## src/rtl/fib_pkg.sv

```systemverilog
`default_nettype none
// ============================================================================
//  Module      : fib_pkg
//  Description : Shared types and reference model for the recurrence stream
//                generator (state encoding, {carry,term} reference function).
//  Revision    : 1.0  initial release
// ============================================================================
package fib_pkg;

  typedef enum logic [1:0] {
    IDLE = 2'd0,
    EMIT = 2'd1,
    DONE = 2'd2
  } state_t;

  // Reference term(k) for seeds seed0/seed1 at arithmetic width w (1..64).
  // Returns {carry, term}: carry is the carry-out of the addition that
  // produced term(k) from the wrapped terms k-1 and k-2 (0 for k <= 2).
  function automatic logic [64:0] fib_ref(input logic [63:0] seed0,
                                          input logic [63:0] seed1,
                                          input int          k,
                                          input int          w);
    logic [63:0] mask;
    logic [63:0] a;
    logic [63:0] b;
    logic [64:0] s;
    logic        c;
    mask = (w >= 64) ? '1 : ((64'd1 << w) - 64'd1);
    a    = seed0 & mask;
    b    = seed1 & mask;
    c    = 1'b0;
    s    = '0;
    if (k <= 1) return {1'b0, a};
    for (int i = 3; i <= k; i++) begin
      s = {1'b0, a} + {1'b0, b};
      c = (w >= 64) ? s[64] : s[w];
      a = b;
      b = s[63:0] & mask;
    end
    return {c, b};
  endfunction

endpackage
`default_nettype wire

```

## src/rtl/fib_term_adder.sv

```systemverilog
`default_nettype none
// ============================================================================
//  Module      : fib_term_adder
//  Description : Combinational adder forming the next recurrence term with
//                its carry-out (used for overflow detection).
//  Revision    : 1.0  initial release
// ============================================================================
module fib_term_adder
  import fib_pkg::*;
#(
  parameter int OUTPUT_WIDTH = 32
) (
  input  logic [OUTPUT_WIDTH-1:0] a_i,
  input  logic [OUTPUT_WIDTH-1:0] b_i,
  output logic [OUTPUT_WIDTH-1:0] sum_o,
  output logic                    carry_o
);

  // Widen by one bit so the carry-out falls out of the same addition.
  assign {carry_o, sum_o} = {1'b0, a_i} + {1'b0, b_i};

endmodule
`default_nettype wire

```

## src/rtl/fib_stream.sv

```systemverilog
`default_nettype none
// ============================================================================
//  Module      : fib_stream
//  Description : Programmable-seed second-order recurrence generator. Streams
//                term(1..n) over a valid/ready port, then holds term(n) on
//                result with done high. Sticky per-run overflow flag.
//  Revision    : 1.0  initial release
// ============================================================================
module fib_stream
  import fib_pkg::*;
#(
  parameter int INPUT_WIDTH  = 6,
  parameter int OUTPUT_WIDTH = 32
) (
  input  logic                    clk,
  input  logic                    rst,
  input  logic                    go,
  input  logic                    abort,
  input  logic [INPUT_WIDTH-1:0]  n,
  input  logic [OUTPUT_WIDTH-1:0] seed0,
  input  logic [OUTPUT_WIDTH-1:0] seed1,
  output logic                    term_valid,
  input  logic                    term_ready,
  output logic [OUTPUT_WIDTH-1:0] term,
  output logic [INPUT_WIDTH-1:0]  term_index,
  output logic [OUTPUT_WIDTH-1:0] result,
  output logic                    overflow,
  output logic                    busy,
  output logic                    done
);

  state_t                  state_q;
  logic [INPUT_WIDTH-1:0]  n_q;
  logic [INPUT_WIDTH-1:0]  idx_q;
  logic [OUTPUT_WIDTH-1:0] x_q;       // current term (on the port)
  logic [OUTPUT_WIDTH-1:0] y_q;       // following term
  logic [OUTPUT_WIDTH-1:0] result_q;
  logic                    overflow_q;
  logic                    term_valid_q;
  logic                    busy_q;
  logic                    done_q;

  logic [OUTPUT_WIDTH-1:0] sum_d;
  logic                    carry_d;
  logic [INPUT_WIDTH-1:0]  idx_d;
  logic [INPUT_WIDTH:0]    idx_plus2_d;
  logic                    handshake_d;

  fib_term_adder #(
    .OUTPUT_WIDTH (OUTPUT_WIDTH)
  ) u_adder (
    .a_i     (x_q),
    .b_i     (y_q),
    .sum_o   (sum_d),
    .carry_o (carry_d)
  );

  // Index arithmetic: idx_plus2 is one bit wider so k+2 never wraps at n=2**IW-1.
  assign idx_d       = idx_q + {{(INPUT_WIDTH-1){1'b0}}, 1'b1};
  assign idx_plus2_d = {1'b0, idx_q} + {{(INPUT_WIDTH-1){1'b0}}, 2'd2};
  assign handshake_d = term_valid_q & term_ready;

  // Run control FSM with all outputs registered.
  always_ff @(posedge clk or posedge rst) begin
    if (rst) begin
      state_q      <= IDLE;
      n_q          <= '0;
      idx_q        <= '0;
      x_q          <= '0;
      y_q          <= '0;
      result_q     <= '0;
      overflow_q   <= 1'b0;
      term_valid_q <= 1'b0;
      busy_q       <= 1'b0;
      done_q       <= 1'b0;
    end else begin
      case (state_q)
        IDLE, DONE: begin
          if (go) begin
            n_q        <= n;
            x_q        <= seed0;
            y_q        <= seed1;
            idx_q      <= {{(INPUT_WIDTH-1){1'b0}}, 1'b1};
            overflow_q <= 1'b0;
            if (n == '0) begin
              // Empty run completes at once with a zero result.
              state_q  <= DONE;
              result_q <= '0;
              done_q   <= 1'b1;
            end else begin
              state_q      <= EMIT;
              term_valid_q <= 1'b1;
              busy_q       <= 1'b1;
              done_q       <= 1'b0;
            end
          end
        end
        EMIT: begin
          if (abort) begin
            // Cancel wins over any handshake or go in the same cycle.
            state_q      <= IDLE;
            term_valid_q <= 1'b0;
            busy_q       <= 1'b0;
            done_q       <= 1'b0;
          end else if (handshake_d) begin
            if (idx_q == n_q) begin
              state_q      <= DONE;
              result_q     <= x_q;
              term_valid_q <= 1'b0;
              busy_q       <= 1'b0;
              done_q       <= 1'b1;
            end else begin
              x_q   <= y_q;
              y_q   <= sum_d;
              idx_q <= idx_d;
              // The sum just formed is term k+2; only count it if it is emitted.
              if (carry_d && (idx_plus2_d <= {1'b0, n_q})) begin
                overflow_q <= 1'b1;
              end
            end
          end
        end
        default: begin
          state_q      <= IDLE;
          term_valid_q <= 1'b0;
          busy_q       <= 1'b0;
          done_q       <= 1'b0;
        end
      endcase
    end
  end

  assign term_valid = term_valid_q;
  assign term       = x_q;
  assign term_index = idx_q;
  assign result     = result_q;
  assign overflow   = overflow_q;
  assign busy       = busy_q;
  assign done       = done_q;

endmodule
`default_nettype wire

```

## config.mk

```make
export PLATFORM = ihp-sg13g2
export DESIGN_NAME = fib_stream
export DESIGN_NICKNAME = d
export VERILOG_FILES = /design/src/rtl/fib_pkg.sv /design/src/rtl/fib_term_adder.sv /design/src/rtl/fib_stream.sv
export SDC_FILE = /design/constraint.sdc
export NUM_CORES = 1
export LEC_CHECK = 0
export BUFFER_PORTS_ARGS = -buffer_cell sg13g2_buf_2
export CAP_MARGIN = 10
export CORE_AREA = 17 17 168 171
export DETAILED_ROUTE_END_ITERATION = 16
export DIE_AREA = 0 0 185 188
export PLACE_DENSITY = 0.81
export SLEW_MARGIN = 20
export SYNTH_ARGS = -nofsm -noshare
export SYNTH_HDL_FRONTEND = slang
export SYNTH_SLANG_ARGS = --single-unit
```

## constraint.sdc

```tcl
create_clock -name clk -period 3.3 [get_ports clk]
set_input_delay 0.66 -clock clk [delete_from_list [all_inputs] [get_ports clk]]
set_output_delay 0.66 -clock clk [all_outputs]
set_load 0.01 [all_outputs]
```

## ihp-sg13g2_excerpts/config.mk

```make
# From ihp-sg13g2/config.mk (excerpt)
# A value set with ?= is a default, which the design's own settings replace.
export DONT_USE_CELLS += \
sg13g2_lgcp_1 \
sg13g2_sighold \
sg13g2_slgcp_1 \
sg13g2_dfrbp_2
export IO_PLACER_V ?= Metal2
export IO_PLACER_H ?= Metal3
export MIN_ROUTING_LAYER    ?= Metal2
export MAX_ROUTING_LAYER    ?= Metal5
```

## ihp-sg13g2_excerpts/tech.lef

```lef
# From ihp-sg13g2/lef/sg13g2_tech.lef (excerpt)
LAYER Metal2
  TYPE ROUTING ;
  DIRECTION VERTICAL ;
  PITCH 0.48 ;
  WIDTH 0.20 ;
END Metal2
LAYER Metal3
  TYPE ROUTING ;
  DIRECTION HORIZONTAL ;
  PITCH 0.42 ;
  WIDTH 0.20 ;
END Metal3
LAYER Metal4
  TYPE ROUTING ;
  DIRECTION VERTICAL ;
  PITCH 0.48 ;
  WIDTH 0.20 ;
END Metal4
LAYER Metal5
  TYPE ROUTING ;
  DIRECTION HORIZONTAL ;
  PITCH 0.42 ;
  WIDTH 0.20 ;
END Metal5
# From ihp-sg13g2/lef/sg13g2_stdcell.lef (excerpt)
SITE CoreSite
  CLASS CORE ;
  SIZE 0.48 BY 3.78 ;
END CoreSite
```

## ihp-sg13g2_excerpts/setRC.tcl

```tcl
# From ihp-sg13g2/setRC.tcl (excerpt)
# kohm/um and pF/um, for estimates until the routed wires are extracted.
set_layer_rc -layer Metal2 -resistance 2.53519E-03 -capacitance 1.69121E-04
set_layer_rc -layer Metal3 -resistance 1.54329E-03 -capacitance 1.82832E-04
set_layer_rc -layer Metal4 -resistance 6.31424E-04 -capacitance 1.66454E-04
set_layer_rc -layer Metal5 -resistance 6.84051E-04 -capacitance 8.57431E-05
set_wire_rc -signal -resistance 2.07259E-03 -capacitance 1.73072E-04
set_wire_rc -clock -resistance 2.48603E-03 -capacitance 1.44812E-04
```

## ihp-sg13g2_excerpts/cells.lib

```liberty
/* Parts of the Liberty data used for synthesis and timing (excerpt, values as in the source). It
   holds, for a selection of cell families, the type with the most total area after synthesis of the
   first run. It also covers part of the worst setup path after synthesis of the first run. Some of
   that path's arcs have their delay table, in full. The other tables are samples, cut to their
   first index points. Everything else is left out. */
/* ihp-sg13g2/lib/sg13g2_stdcell_typ_1p20V_25C.lib */
library (sg13g2_stdcell_typ_1p20V_25C) {
  delay_model : table_lookup;
  capacitive_load_unit (1,pf);
  leakage_power_unit : "1pW";
  time_unit : "1ns";
  voltage_unit : "1V";
  nom_temperature : 25;
  nom_voltage : 1.2;
  operating_conditions (sg13g2_stdcell_typ_1p20V_25C) {
    process : 1;
    temperature : 25;
    voltage : 1.2;
  }
  lu_table_template (TIMING_DELAY_7x7ds1) {
    variable_1 : input_net_transition;
    variable_2 : total_output_net_capacitance;
  }
  power_lut_template (passive_POWER_7x1ds1) {
    variable_1 : input_transition_time;
  }
  cell (sg13g2_dfrbpq_1) {
    area : 48.9888;
    cell_leakage_power : 510.516;
    pin (Q) {
      direction : "output";
      function : "IQ";
      max_capacitance : 0.3;
      timing () {
        related_pin : "CLK";
        timing_sense : non_unate;
        timing_type : rising_edge;
        cell_rise (TIMING_DELAY_7x7ds1) {
          index_1 ("0.0186, 0.0966, 0.174, 0.3294, 0.6408, 1.263, 2.5074");
          index_2 ("0.001, 0.0234, 0.039, 0.0648, 0.108, 0.18, 0.3");
          values ( \
            "0.156312, 0.221556, 0.264872, 0.336742, 0.456284, 0.655461, 0.98727", \
            "0.193883, 0.259702, 0.303134, 0.374646, 0.494267, 0.693571, 1.02603", \
            "0.219552, 0.28525, 0.328671, 0.400172, 0.519756, 0.718981, 1.05283", \
            "0.258003, 0.323679, 0.367198, 0.438686, 0.558207, 0.75734, 1.0894", \
            "0.313349, 0.378983, 0.422406, 0.494019, 0.613563, 0.812697, 1.14462", \
            "0.389671, 0.455303, 0.498808, 0.570266, 0.689911, 0.889149, 1.22102", \
            "0.492522, 0.55849, 0.601935, 0.673454, 0.793027, 0.992345, 1.32417" \
          );
        }
      }
    }
    pin (CLK) {
      direction : "input";
      capacitance : 0.00276968;
      rise_capacitance : 0.00296935;
      fall_capacitance : 0.00253673;
      internal_power () {
        rise_power (passive_POWER_7x1ds1) {
          index_1 ("0.0186, 0.0966, 0.174");
          values ( \
            "0.0110468, 0.0106605, 0.0106869" \
          );
        }
      }
    }
    pin (D) {
      direction : "input";
      capacitance : 0.00141962;
      rise_capacitance : 0.00140953;
      fall_capacitance : 0.00142972;
    }
    pin (RESET_B) {
      direction : "input";
      capacitance : 0.00508666;
      rise_capacitance : 0.00509659;
      fall_capacitance : 0.00507838;
    }
    ff (IQ,IQN) {
      clear : "RESET_B'";
      clocked_on : "CLK";
      next_state : "D";
    }
  }
  cell (sg13g2_nand2_1) {
    area : 7.2576;
    cell_leakage_power : 81.2456;
    pin (Y) {
      direction : "output";
      function : "!(A*B)";
      max_capacitance : 0.3;
    }
    pin (A) {
      direction : "input";
      capacitance : 0.00288593;
      rise_capacitance : 0.00292764;
      fall_capacitance : 0.00284422;
    }
    pin (B) {
      direction : "input";
      capacitance : 0.00297812;
      rise_capacitance : 0.00309603;
      fall_capacitance : 0.0028602;
    }
  }
  cell (sg13g2_nor2_1) {
    area : 7.2576;
    cell_leakage_power : 82.9235;
    pin (Y) {
      direction : "output";
      function : "!(A+B)";
      max_capacitance : 0.3;
    }
    pin (A) {
      direction : "input";
      capacitance : 0.00304068;
      rise_capacitance : 0.00301218;
      fall_capacitance : 0.00306918;
    }
    pin (B) {
      direction : "input";
      capacitance : 0.00291906;
      rise_capacitance : 0.00299277;
      fall_capacitance : 0.00284534;
    }
  }
  cell (sg13g2_nor4_2) {
    area : 21.7728;
    pin (Y) {
      direction : "output";
      function : "!(A+B+C+D)";
      max_capacitance : 0.6;
      timing () {
        related_pin : "A";
        timing_sense : negative_unate;
        timing_type : combinational;
        cell_fall (TIMING_DELAY_7x7ds1) {
          index_1 ("0.0186, 0.0966, 0.174, 0.3294, 0.6408, 1.263, 2.5074");
          index_2 ("0.001, 0.0468, 0.078, 0.1296, 0.216, 0.36, 0.6");
          values ( \
            "0.0276348, 0.0841821, 0.119933, 0.178039, 0.274586, 0.434261, 0.699505", \
            "0.0613894, 0.131976, 0.169461, 0.228085, 0.324354, 0.483883, 0.749397", \
            "0.0820734, 0.169756, 0.212459, 0.275245, 0.373392, 0.533083, 0.798394", \
            "0.110979, 0.227688, 0.280856, 0.355988, 0.464765, 0.630026, 0.895643", \
            "0.150344, 0.312697, 0.384723, 0.481755, 0.616349, 0.806637, 1.08903", \
            "0.200341, 0.432484, 0.533679, 0.667275, 0.848355, 1.08963, 1.42595", \
            "0.258762, 0.586112, 0.73446, 0.92792, 1.17827, 1.51201, 1.94959" \
          );
        }
      }
    }
    pin (A) {
      direction : "input";
      capacitance : 0.00575888;
      rise_capacitance : 0.00569235;
      fall_capacitance : 0.0058254;
    }
    pin (B) {
      direction : "input";
      capacitance : 0.00571716;
      rise_capacitance : 0.00569981;
      fall_capacitance : 0.0057345;
    }
    pin (C) {
      direction : "input";
      capacitance : 0.00567206;
      rise_capacitance : 0.00570015;
      fall_capacitance : 0.00564397;
    }
    pin (D) {
      direction : "input";
      capacitance : 0.00553397;
      rise_capacitance : 0.00571868;
      fall_capacitance : 0.00534926;
    }
  }
  cell (sg13g2_o21ai_1) {
    area : 9.072;
    cell_leakage_power : 126.64;
    pin (Y) {
      direction : "output";
      function : "!((A1+A2)*B1)";
      max_capacitance : 0.3;
    }
    pin (A1) {
      direction : "input";
      capacitance : 0.00337155;
      rise_capacitance : 0.00346418;
      fall_capacitance : 0.00327892;
    }
    pin (A2) {
      direction : "input";
      capacitance : 0.0033406;
      rise_capacitance : 0.00352754;
      fall_capacitance : 0.00315366;
    }
    pin (B1) {
      direction : "input";
      capacitance : 0.00320963;
      rise_capacitance : 0.00329962;
      fall_capacitance : 0.00311964;
    }
  }
}
```

# Use of the excerpt's cells after synthesis of the first run
# synth_cell_usage
cell,n,total_area_um2
dfrbpq_1,112,5486.7
o21ai_1,115,1043.3
nand2_1,128,929.0
nor2_1,112,812.9
nor4_2,5,108.9
other types (28),439,4418.7
all cells,911,12799.4

# Slew, load and delay along the worst setup path after synthesis of the first run
# OpenSTA, ideal clock, no wires.
# synth_launch
path_kind,flip-flop to flip-flop
launch_clk_at_ns,0.0000
# synth_path_arcs
cell,arc,edge_in_out,input_transition_ns,load_pF,cell_delay_ns,t_out_ns
dfrbpq_1,CLK->Q,rise->rise,0.0000,0.0187,0.1988,0.1988
buf_8,A->X,rise->rise,0.0851,0.0263,0.0981,0.2970
xnor2_1,A->Y,rise->rise,0.0295,0.0057,0.0916,0.3885
nor4_2,C->Y,rise->fall,0.0778,0.0030,0.0523,0.4408
a221oi_1,B2->Y,fall->rise,0.0397,0.0039,0.1407,0.5815
buf_4,A->X,rise->rise,0.1186,0.0171,0.1344,0.7159
a221oi_1,A1->Y,rise->fall,0.0386,0.0096,0.0996,0.8155
o21ai_1,A1->Y,fall->rise,0.1048,0.0039,0.1180,0.9335
buf_4,A->X,rise->rise,0.0813,0.0234,0.1229,1.0563
nor4_2,A->Y,rise->fall,0.0426,0.0142,0.0556,1.1120
nor4_2,C->Y,fall->rise,0.0521,0.0176,0.2016,1.3135
nor3_1,A->Y,rise->fall,0.2093,0.0084,0.1132,1.4268
or4_2,A->X,fall->fall,0.0766,0.0092,0.2699,1.6967
nor3_1,A->Y,fall->rise,0.0624,0.0057,0.1331,1.8297
nor4_2,B->Y,rise->fall,0.1191,0.0014,0.0665,1.8962
# synth_capture
arrival_time_ns,1.8962
required_ns,3.1753
setup_slack_ns,1.2791

==> metrics.md, run 1 <==
| Metric | Value |
|---|---|
| CTS Hold Bufs | `0` |
| Clock buffer depth | `2` |
| Fill count | `between 1k and 1.5k` |
| Initial core utilization | `56.17%` |
| Avg Cell Area, Syn | `14.05 sq um` |
| Pwr Density | `477.1 nW/um^2` |
| Commonest non-fill, non-tap cells in the layout | `buf_2 (149), nand2_1 (128), o21ai_1 (115), nor2_1 (112), dfrbpq_1 (112)` |
| Tap cells | `0` |
| Worst clock skew | `roughly 0.0033 ns` |
| Synth Warn # | `1` |
| Max-fanout violation count | `1` |
| Top cell type's share of synthesized area | `42.87%` |
| Final max-slew violation count | `0` |
| Die Y | `188 microns` |
| Max-cap violations | `0` |
| Slew margin rel. | `81.59%` |
| Design area | `around 15000 sq um` |
| Top-Level Pins | `around 150` |
| Final-report setup violation count | `0` |
| Status | `complete, but fails checks` |
| Core ar. | `22790 sq um` |
| Hold path cells | `2` |
| DR vias | `6780` |
| Largest net degree at the start of global routing | `17` |
| Flops & latches, synth | `about 110` |
| First-pass GRT wire length | `between 40 and 50 mm` |
| Hold path start | `result[25]` |
| Max Freq | `393.4 MHz` |
| Multiplexer share of the synthesized area | `1.418%` |
| Clk slew on worst S/H paths | `0.03 ns` |
| Vias in the first global route | `6697` |
| Routed WL per cell | `roughly 26 microns` |
| DRT Pass-1 Iters | `5` |
| ANT nets after route | `0` |
| Cells after Synth | `911` |
| GRT Total Usage | `10.73%` |
| Cell area after synthesis | `between 10000 and 15000 sq um` |
| FP Rows | `40` |
| Wl on Metal2 | `between 10 and 15 mm` |
| Failing checks | `max-fanout violations` |
| Class of the most critical setup path | `register to register` |
| Placer Congestion | `~0.5` |
| Critical R2R Launch | `term[1]` |
| Layout area overhead | `14.70%` |
| Worst Hold End | `result[25]` |
| RSZ-0062 raised after global routing | `no` |
| Synth area leader | `dfrbpq_1` |
| Sequential Area | `5487 sq um` |
| CTS tree | `built` |
| Critical Path RT | `3.48 ns` |
| R2r setup slk | `0.76 ns` |
| Most frequent cell on the critical path | `nor4_2` |
| # port buffers | `148` |
| CTS root buf | `buf_8` |
| Initial drt markers | `427` |
| Reg-to-reg critical path endpoint | `y_q[31]` |
| Tmin final | `2.542 ns` |
| DR WL Metal3 | `between 10 and 15 mm` |
| Postcts setup bufs | `0` |
| Antenna violations before repair | `0` |
| Worst skew pair latency | `0.30 ns` |
| Multi-input gate area | `6196 sq um` |
| Full die area | `approximately 35000 sq um` |
| Compound-Gate Fraction of Synth Area | `18.18%` |
| Metal4 WL post-DR | `1.115 mm` |
| Synth cell types | `33` |
| Via density | `6.348` |
| Placed Area | `13930 sq um` |
| DRC viols | `0` |
| Most common cell after layout, fill and taps aside | `buf_2` |
| CP max stage cell | `o21ai_1` |
| Worst endpoint data arrival time | `2.73 ns` |
| Slew @ Worst Pin | `0.4616 ns` |
| PostCTS Resize Cnt | `0` |
| Setup_tns | `0 ns` |
| Biggest cell delay along the critical path | `0.36 ns` |
| Critical path fanouts, max | `6` |
| Reg2reg path depth | `11` |
| Largest family of logic cells by synthesized area | `simple AND/OR/NAND/NOR gates` |
| Final Hold Fails | `0` |
| Post-synthesis simple-gate area fraction | `24.16%` |
| HPWL after DPL | `22.31 mm` |
| Net Count, Synth | `between 900 and 1k` |
| Crit. End Element | `register` |
| Max IR drop VDD | `7.188 mV` |
| Hold Crit Class | `register to register` |
| Leak Pwr | `591.9 nW` |
| Num Clock Sinks | `112` |
| Nets@finish | `1145` |
| Share of layout cells above drive strength 1 | `16.76%` |
| Total CTS buffers | `17` |
| Sequential-to-total area share from yosys stat | `roughly 43%` |
| Antenna cells | `0` |
| Die width | `185 microns` |
| Final WL | `28.02 mm` |
| # H-tree levels | `4` |
| Grt total ovfl | `0` |
| Xor-xnor portion of the synthesized cell area | `4.650%` |
| Largest cells by area after synthesis | `dfrbpq_1 (43%), o21ai_1 (8.2%), nand2_1 (7.3%), nor2_1 (6.4%), buf_1 (3.9%)` |
| Critical path launch point type | `register` |
| Crit share post-route | `77.02%` |
| Worst path cell trace | `a22oi_1 -> o21ai_1 -> a221oi_1 -> a221oi_1 -> o21ai_1 -> nor4_2 -> nor4_2 -> nor3_1 -> or4_2 -> nor3_1 -> nor4_2` |
## how the worst max path moves through the flow
stage | startpoint | end | slack, ns
final | term[1] | y_q[31] | 0.76
after global routing | term[4] | y_q[31] | 0.48
after CTS | term[1] | y_q[31] | 0.74
after detailed placement | term[4] | y_q[31] | 0.76
after global placement | term[1] | y_q[31] | 0.82
after floorplan | rst | busy | 0.51
## logic make-up (layout without fill, tap and decap cells)
logic type | Yosys count | in the layout
mux | 10 | 10
simple gates | 370 | 370
xor+xnor | 41 | 41
compound gates | 230 | 230
flops | 112 | 112
buf+inv | 148 | 305
## worst max-delay path, delay by kind of cell, from the launching register on
| family | cells | cell delay, ns |
|---|---|---|
| and+or+nand+nor | 6 | 1.03 |
| DFF | 1 | 0.22 |
| AOI/OAI and AO/OA | 5 | 1.15 |
## cell usage after synthesis
| master | number |
|---|---|
| nor3_1 | 37 |
| and2_1 | 10 |
| a22oi_1 | 32 |
| nand2b_1 | 9 |
| o21ai_1 | 115 |
| buf_4 | 9 |
| nand2_1 | 128 |
| or4_2 | 2 |
| dfrbpq_1 | 112 |
| or2_1 | 9 |
| xor2_1 | 13 |
| xnor2_1 | 28 |
| a21oi_2 | 1 |
| buf_2 | 4 |
| nor4_1 | 6 |
| or3_1 | 1 |
| inv_1 | 61 |
| or2_2 | 2 |
| a21o_1 | 10 |
| nor3_2 | 3 |
| buf_1 | 69 |
| a221oi_1 | 26 |
| or4_1 | 2 |
| nor4_2 | 5 |
| nor2_1 | 112 |
| nand3b_1 | 4 |
| buf_8 | 5 |
| nand3_1 | 27 |
| nor2b_1 | 1 |
| and3_1 | 3 |
| a21oi_1 | 46 |
| nand4_1 | 9 |
| mux2_1 | 10 |
## state kept, by name, summed over array words and instances, names as in the netlist
name	cells
state_q	1
busy	1
overflow	1
term_index	6
y_q	32
term	32
result	32
done	1
n_q	6
## where the power goes
part	switching (mW)	total (mW)	internal, mW
Clock	0.381	1.11	0.726
Combinational	1.63	2.76	1.13
Sequential	0.474	3.14	2.66
Total	2.49	7.00	4.52
## layer usage
layer	up-vias	part of all wire [%]	global-route usage, %
Metal2	3114	53	27.54
Metal1	3482	-	-
Metal5	-	0	0
Metal4	0	4.0	0.06260
Metal3	184	44	16.39
## stage by stage
step           total power, mW  setup slack, ns  hold slack (ns)  cells  utilization [%]
2_1_floorplan            5.172           0.5102           0.2817    911                -
3_3_place_gp             5.782           0.8203           0.2704   1051            61.14
3_5_place_dp             5.876           0.7550           0.2746   1051            61.14
4_1_cts                  7.008           0.7426           0.2839   1068            64.43
5_1_grt                  7.456           0.4806           0.3001   1068            64.43
6_report                 7.004           0.7583           0.2794   1068            64.43
## layout make-up
class	instances	share of cell area [%]
Inverter	61	2.261
Timing Repair Buffer	227	13.06
Sequential cell	112	37.37
Multi-Input combinational cell	651	42.20
Clock buffer	17	5.104
Note: power is estimated with default switching activity, not from simulation.
==> inputs of run 2 (changes only) <==
clock period = 2.4 ns   (was 3.3 ns; I/O delays follow)
==> run 2 against run 1 <==
Compared with the run above: the flow still finishes with violations (max-fanout violations); global-route usage up 0.10 points; register-to-register slack got worse by 0.50 ns; largest power group unchanged; maximum frequency grew 19%; critical path type unchanged; final area rose by 0.59%; critical path depth did not move; clock power up 38%; die area unchanged; sequential share of layout area fell by 0.22 points.
==> metrics.md, run 2 (synthesis gave the netlist of run 1 again) <==
| Metric | Value |
|---|---|
| Status | `complete, but fails checks` |
| Failing checks | `max-fanout violations` |
| Die Y | `between 150 and 200 microns` |
| # port buffers | `between 100 and 150` |
| Critical Path RT | `2.59 ns` |
| Design area | `approximately 15000 sq um` |
| Setup_tns | `0 ns` |
| Setup slack at placement | `0.2762 ns` |
| Antenna cells | `0` |
| Critical path launch point type | `register` |
| PostCTS Resize Cnt | `0` |
| DR vias | `approximately 6.8k` |
| Max-cap violations | `0` |
| Num Clock Sinks | `112` |
| Most common cell after layout, fill and taps aside | `buf_2` |
| Grt total ovfl | `0` |
| WP buf/inv | `0` |
| Total CTS buffers | `17` |
| Max IR drop VDD | `between 7 and 8 mV` |
| Crit share post-route | `89.08%` |
| Slew @ Worst Pin | `0.4801 ns` |
| Nets@finish | `1154` |
| Commonest non-fill, non-tap cells in the layout | `buf_2 (156), nand2_1 (128), o21ai_1 (115), nor2_1 (112), dfrbpq_1 (112)` |
| Die width | `185 microns` |
| Top-Level Pins | `149` |
| Max-fanout violation count | `1` |
| Crit. End Element | `register` |
| Worst skew pair latency | `0.31 ns` |
| Class of the most critical setup path | `register to register` |
| Routed WL per cell | `26.17 microns` |
| Worst clock skew | `~0.018 ns` |
| Biggest cell delay along the critical path | `0.28 ns` |
| Clk slew on worst S/H paths | `~0.030 ns` |
| CP delay by family, top | `simple AND/OR/NAND/NOR gates` |
| Initial drt markers | `370` |
| DRC viols | `0` |
| Placed Instances | `approximately 1.1k` |
| Slew margin rel. | `80.85%` |
| Core ar. | `22790 sq um` |
| Worst hold slack | `roughly 0.28 ns` |
| Layout area overhead | `15.38%` |
| CTS Hold Bufs | `0` |
| Hold Crit Class | `register to register` |
| CP max stage cell | `or4_2` |
| Initial core utilization | `56.17%` |
| Vias in the first global route | `6723` |
| Fill count | `1195` |
| Tap cells | `0` |
| # H-tree levels | `4` |
| Final Power | `9.668 mW` |
| Final WL | `28.19 mm` |
| Final Hold Fails | `0` |
| Placed Area | `about 14000 sq um` |
| Critical path fanouts, max | `8` |
| Final-report setup violation count | `0` |
| CTS root buf | `buf_8` |
| Clock buffer depth | `2` |
| Share of layout cells above drive strength 1 | `17.46%` |
| Worst path cell trace | `xnor2_1 -> nor4_2 -> a221oi_1 -> a221oi_1 -> o21ai_1 -> nand3_1 -> a21oi_1 -> nor3_1 -> or4_2 -> nor3_1 -> nor4_2` |
| Postcts setup bufs | `0` |
| Final WS setup | `0.2621 ns` |
| Final max-slew violation count | `0` |
| Pwr Density | `654.6 nW/um^2` |
| Fin cells | `~1.1k` |
| GRT Total Usage | `10.84%` |
| First-pass GRT wire length | `about 44 mm` |
| Leak Pwr | `approximately 590 nW` |
| Tmin final | `approximately 2.1 ns` |
| RSZ-0062 raised after global routing | `no` |
| Via density | `around 6.3` |
| Worst endpoint data arrival time | `2.33 ns` |
| FP Rows | `40` |
| DRT Pass-1 Iters | `5` |
| Final core occ | `64.81%` |
| Max Freq | `467.8 MHz` |
| HPWL after DPL | `22.41 mm` |
| ANT nets after route | `0` |
| Full die area | `34780 sq um` |
| Placer Congestion | `0.5278` |
| CTS tree | `built` |
| Largest net degree at the start of global routing | `17` |
| Antenna violations before repair | `0` |
## run 2: cell types whose count changed in the layout (fill, tap and decap cells not counted), sizes merged
cell / change
buf: +9
## run 2: worst reg2reg max path: cells and delay by family, from the launching register on
family | cells | stage delay [ns]
flops | 1 | 0.27
compound gates | 4 | 0.79
simple gates | 6 | 0.81
xor+xnor | 1 | 0.15
## run 2: worst paths after layout
| check | startpoint | endpoint | slack [ns] | depth (start not counted) |
|---|---|---|---|---|
| setup reg to reg | term[4] | y_q[31] | 0.26 | 11 |
| max in group asynchronous | rst | result[15] | 1.37 | 5 |
| hold / removal | result[15] | result[15] | 0.28 | 2 |
| setup / recovery | term[4] | y_q[31] | 0.26 | 11 |
| min in group asynchronous | rst | y_q[8] | 0.55 | 3 |
| hold reg to reg | result[15] | result[15] | 0.28 | 2 |
## run 2: final cells by class
| type | count | area [sq um] | area share [%] |
|---|---|---|---|
| multi-input combinational | 651 | 6196 | 41.95 |
| clock buffer | 17 | 749.3 | 5.074 |
| inverter | 61 | 333.9 | 2.260 |
| timing repair buffer | 236 | 2003 | 13.56 |
| sequential | 112 | 5487 | 37.15 |
## run 2: power breakdown
part	internal, mW	switching, mW
clock	0.999	0.528
sequential	3.66	0.649
combinational	1.58	2.25
## run 2: metal layers
metal   wire (microns)  GRT usage (%)
Metal2           14800          27.57
Metal3           12190          16.68
Metal4            1161         0.1252
Metal5              31              0
==> inputs of run 3 (changes only) <==
CORE_AREA = 17 17 171 174   (was 17 17 168 171)
DIE_AREA = 0 0 188 191   (was 0 0 185 188)
PLACE_DENSITY = 0.78   (was 0.81)
==> run 3 against run 2 <==
Compared with the run above: the run still ends with max-fanout violations unresolved; sequential share of layout area down 0.14 points; non-clock buffer count grew 5; combinational power barely moved; worst setup slack lost 0.035 ns; clock power about the same; final area grew 0.37%; clock-buffer cell count unchanged; total power hardly changed; register-to-register slack lost 0.03 ns; maximum frequency decreased by 1.6%; critical path type unchanged.
==> metrics.md, run 3 (synthesis gave the netlist of run 1 again) <==
| Metric | Value |
|---|---|
| Status | `complete, but fails checks` |
| Failing checks | `max-fanout violations` |
| Clock buffer depth | `2` |
| Crit share post-route | `90.53%` |
| Sw power | `3.418 mW` |
| DRC viols | `0` |
| Critical path fanouts, max | `6` |
| Final WL | `28.41 mm` |
| Setup_tns | `0 ns` |
| First-pass GRT wire length | `44.45 mm` |
| ANT nets after route | `0` |
| GRT Total Usage | `10.60%` |
| Critical R2R Launch | `term[0]` |
| Internal | `6.250 mW` |
| Via density | `6.292` |
| Routed WL per cell | `26.25 microns` |
| Critical path launch point type | `register` |
| Crit. End Element | `register` |
| CTS tree | `built` |
| Fin cells | `roughly 1.1k` |
| Clk slew on worst S/H paths | `0.03 ns` |
| Final Hold Fails | `0` |
| Hold path start | `result[24]` |
| WP buf/inv | `0` |
| Max-fanout violation count | `1` |
| Class of the most critical setup path | `register to register` |
| Top-Level Pins | `149` |
| Setup slack at placement | `0.2813 ns` |
| Leak Pwr | `640.5 nW` |
| Antenna cells | `0` |
| Worst skew pair latency | `0.30 ns` |
| Reg power frac | `44.6%` |
| CP max stage cell | `or4_2` |
| Largest net degree at the start of global routing | `17` |
| Total CTS buffers | `17` |
| Final max-slew violation count | `0` |
| Postcts setup bufs | `0` |
| Placed Instances | `roughly 1.1k` |
| Reg2reg path depth | `11` |
| RSZ-0062 raised after global routing | `no` |
| Wl on Metal2 | `14.82 mm` |
| Pwr Density | `652.3 nW/um^2` |
| Max-cap violations | `0` |
| Hold path cells | `2` |
| Die Y | `191 microns` |
| Tmin final | `2.173 ns` |
| CP startpoint | `term[0]` |
| Die width | `188 microns` |
| Worst Hold End | `result[24]` |
| Final WS setup | `0.2272 ns` |
| R2r setup slk | `0.23 ns` |
| Layout area overhead | `15.80%` |
| Share of layout cells above drive strength 1 | `17.47%` |
| HPWL after DPL | `22.34 mm` |
| FP Rows | `just over 40` |
| Num Clock Sinks | `112` |
| Combinational share of power | `between 30% and 40%` |
| Worst endpoint data arrival time | `~2.4 ns` |
| # port buffers | `about 150` |
| Hold Crit Class | `register to register` |
| Initial core utilization | `53.77%` |
| Final-report setup violation count | `0` |
| Initial drt markers | `362` |
| Slew margin rel. | `79.59%` |
| Tap cells | `0` |
| Worst clock skew | `approximately 0.0049 ns` |
| DR WL Metal3 | `about 13 mm` |
| CP delay by family, top | `compound AO/OA/AOI/OAI gates` |
| Final Power | `around 9.7 mW` |
| Core ar. | `23800 sq um` |
| Vias in the first global route | `6710` |
| PostCTS Resize Cnt | `0` |
| Commonest non-fill, non-tap cells in the layout | `buf_2 (154), nand2_1 (128), o21ai_1 (115), nor2_1 (112), dfrbpq_1 (112)` |
| Grt total ovfl | `0` |
| # H-tree levels | `4` |
| Biggest cell delay along the critical path | `0.29 ns` |
| Reg-to-reg critical path endpoint | `overflow` |
| DR vias | `6808` |
| DRT Pass-1 Iters | `5` |
| Max IR drop VDD | `roughly 14 mV` |
| Slew @ Worst Pin | `0.5119 ns` |
| Net Sw Frac | `between 30% and 40%` |
| Nets@finish | `1159` |
| Critical Path RT | `2.58 ns` |
| Max Freq | `460.2 MHz` |
| Antenna violations before repair | `0` |
| Metal4 WL post-DR | `roughly 1.1 mm` |
| Worst path cell trace | `a22oi_1 -> o21ai_1 -> a221oi_1 -> a221oi_1 -> o21ai_1 -> nand3_1 -> a21oi_1 -> nor3_1 -> or4_2 -> nor3_1 -> o21ai_1` |
| Most common cell after layout, fill and taps aside | `buf_2` |
| CTS Hold Bufs | `0` |
| Placer Congestion | `0.5136` |
| CTS root buf | `buf_8` |
| Full die area | `roughly 36000 sq um` |
| Most frequent cell on the critical path | `o21ai_1` |
| Clock power frac | `15.8%` |
run 3: changes by cell type in the layout (fill, tap and decap cells not counted), sizes merged:
cell,previous run,this run
buf,253,258
run 3: per-stage QoR:
| step | util [%] | hold slack [ns] | area [sq um] |
|---|---|---|---|
| 3_5_place_dp | 59.12 | 0.2747 | 14070 |
| 4_1_cts | 62.27 | 0.2832 | 14820 |
| 6_report | 62.27 | 0.2791 | 14820 |
| 3_3_place_gp | 59.12 | 0.2703 | 14070 |
| 5_1_grt | 62.27 | 0.2925 | 14820 |
| 2_1_floorplan | - | 0.2817 | 12800 |
run 3: final cells by class:
type / count / area, sq um
clock buffers: 17 / 749.3
fillers: 1296 / 8981
repair buffers: 241 / 2058
inverters: 61 / 333.9
flip-flops and latches: 112 / 5487
multi-input cells: 651 / 6196
run 3: worst register-to-register path, stage delays in order, from the launching register on:
cell      delay (ns)
dfrbpq_1        0.23
a22oi_1         0.12
o21ai_1         0.13
a221oi_1        0.20
a221oi_1        0.18
o21ai_1         0.18
nand3_1         0.15
a21oi_1         0.23
nor3_1          0.12
or4_2           0.29
nor3_1          0.15
o21ai_1         0.07
run 3: worst max path at each step:
stage / cells after the start / to
floorplan: 14 / y_q[31]
global route: 11 / y_q[31]
detailed placement: 11 / y_q[31]
global placement: 11 / y_q[31]
finish: 11 / overflow
CTS: 11 / y_q[31]
run 3: routing by layer:
| metal | vias up | share of wire, % | global-route usage, % |
|---|---|---|---|
| Metal1 | 3523 | - | - |
| Metal2 | 3098 | 52 | 27.73 |
| Metal3 | 187 | 44 | 16.15 |
| Metal4 | 0 | 3.8 | 0 |
| Metal5 | - | 0 | 0 |
run 3: power groups by stage:
stage | Combinational [mW] | Sequential, mW | Clock (mW)
after detailed placement | 3.80 | 4.32 | 0
after floorplan | 3.03 | 4.07 | 0
after global placement | 3.70 | 4.31 | 0
final | 3.83 | 4.31 | 1.52
after global routing | 4.27 | 4.41 | 1.61
after CTS | 3.82 | 4.31 | 1.54
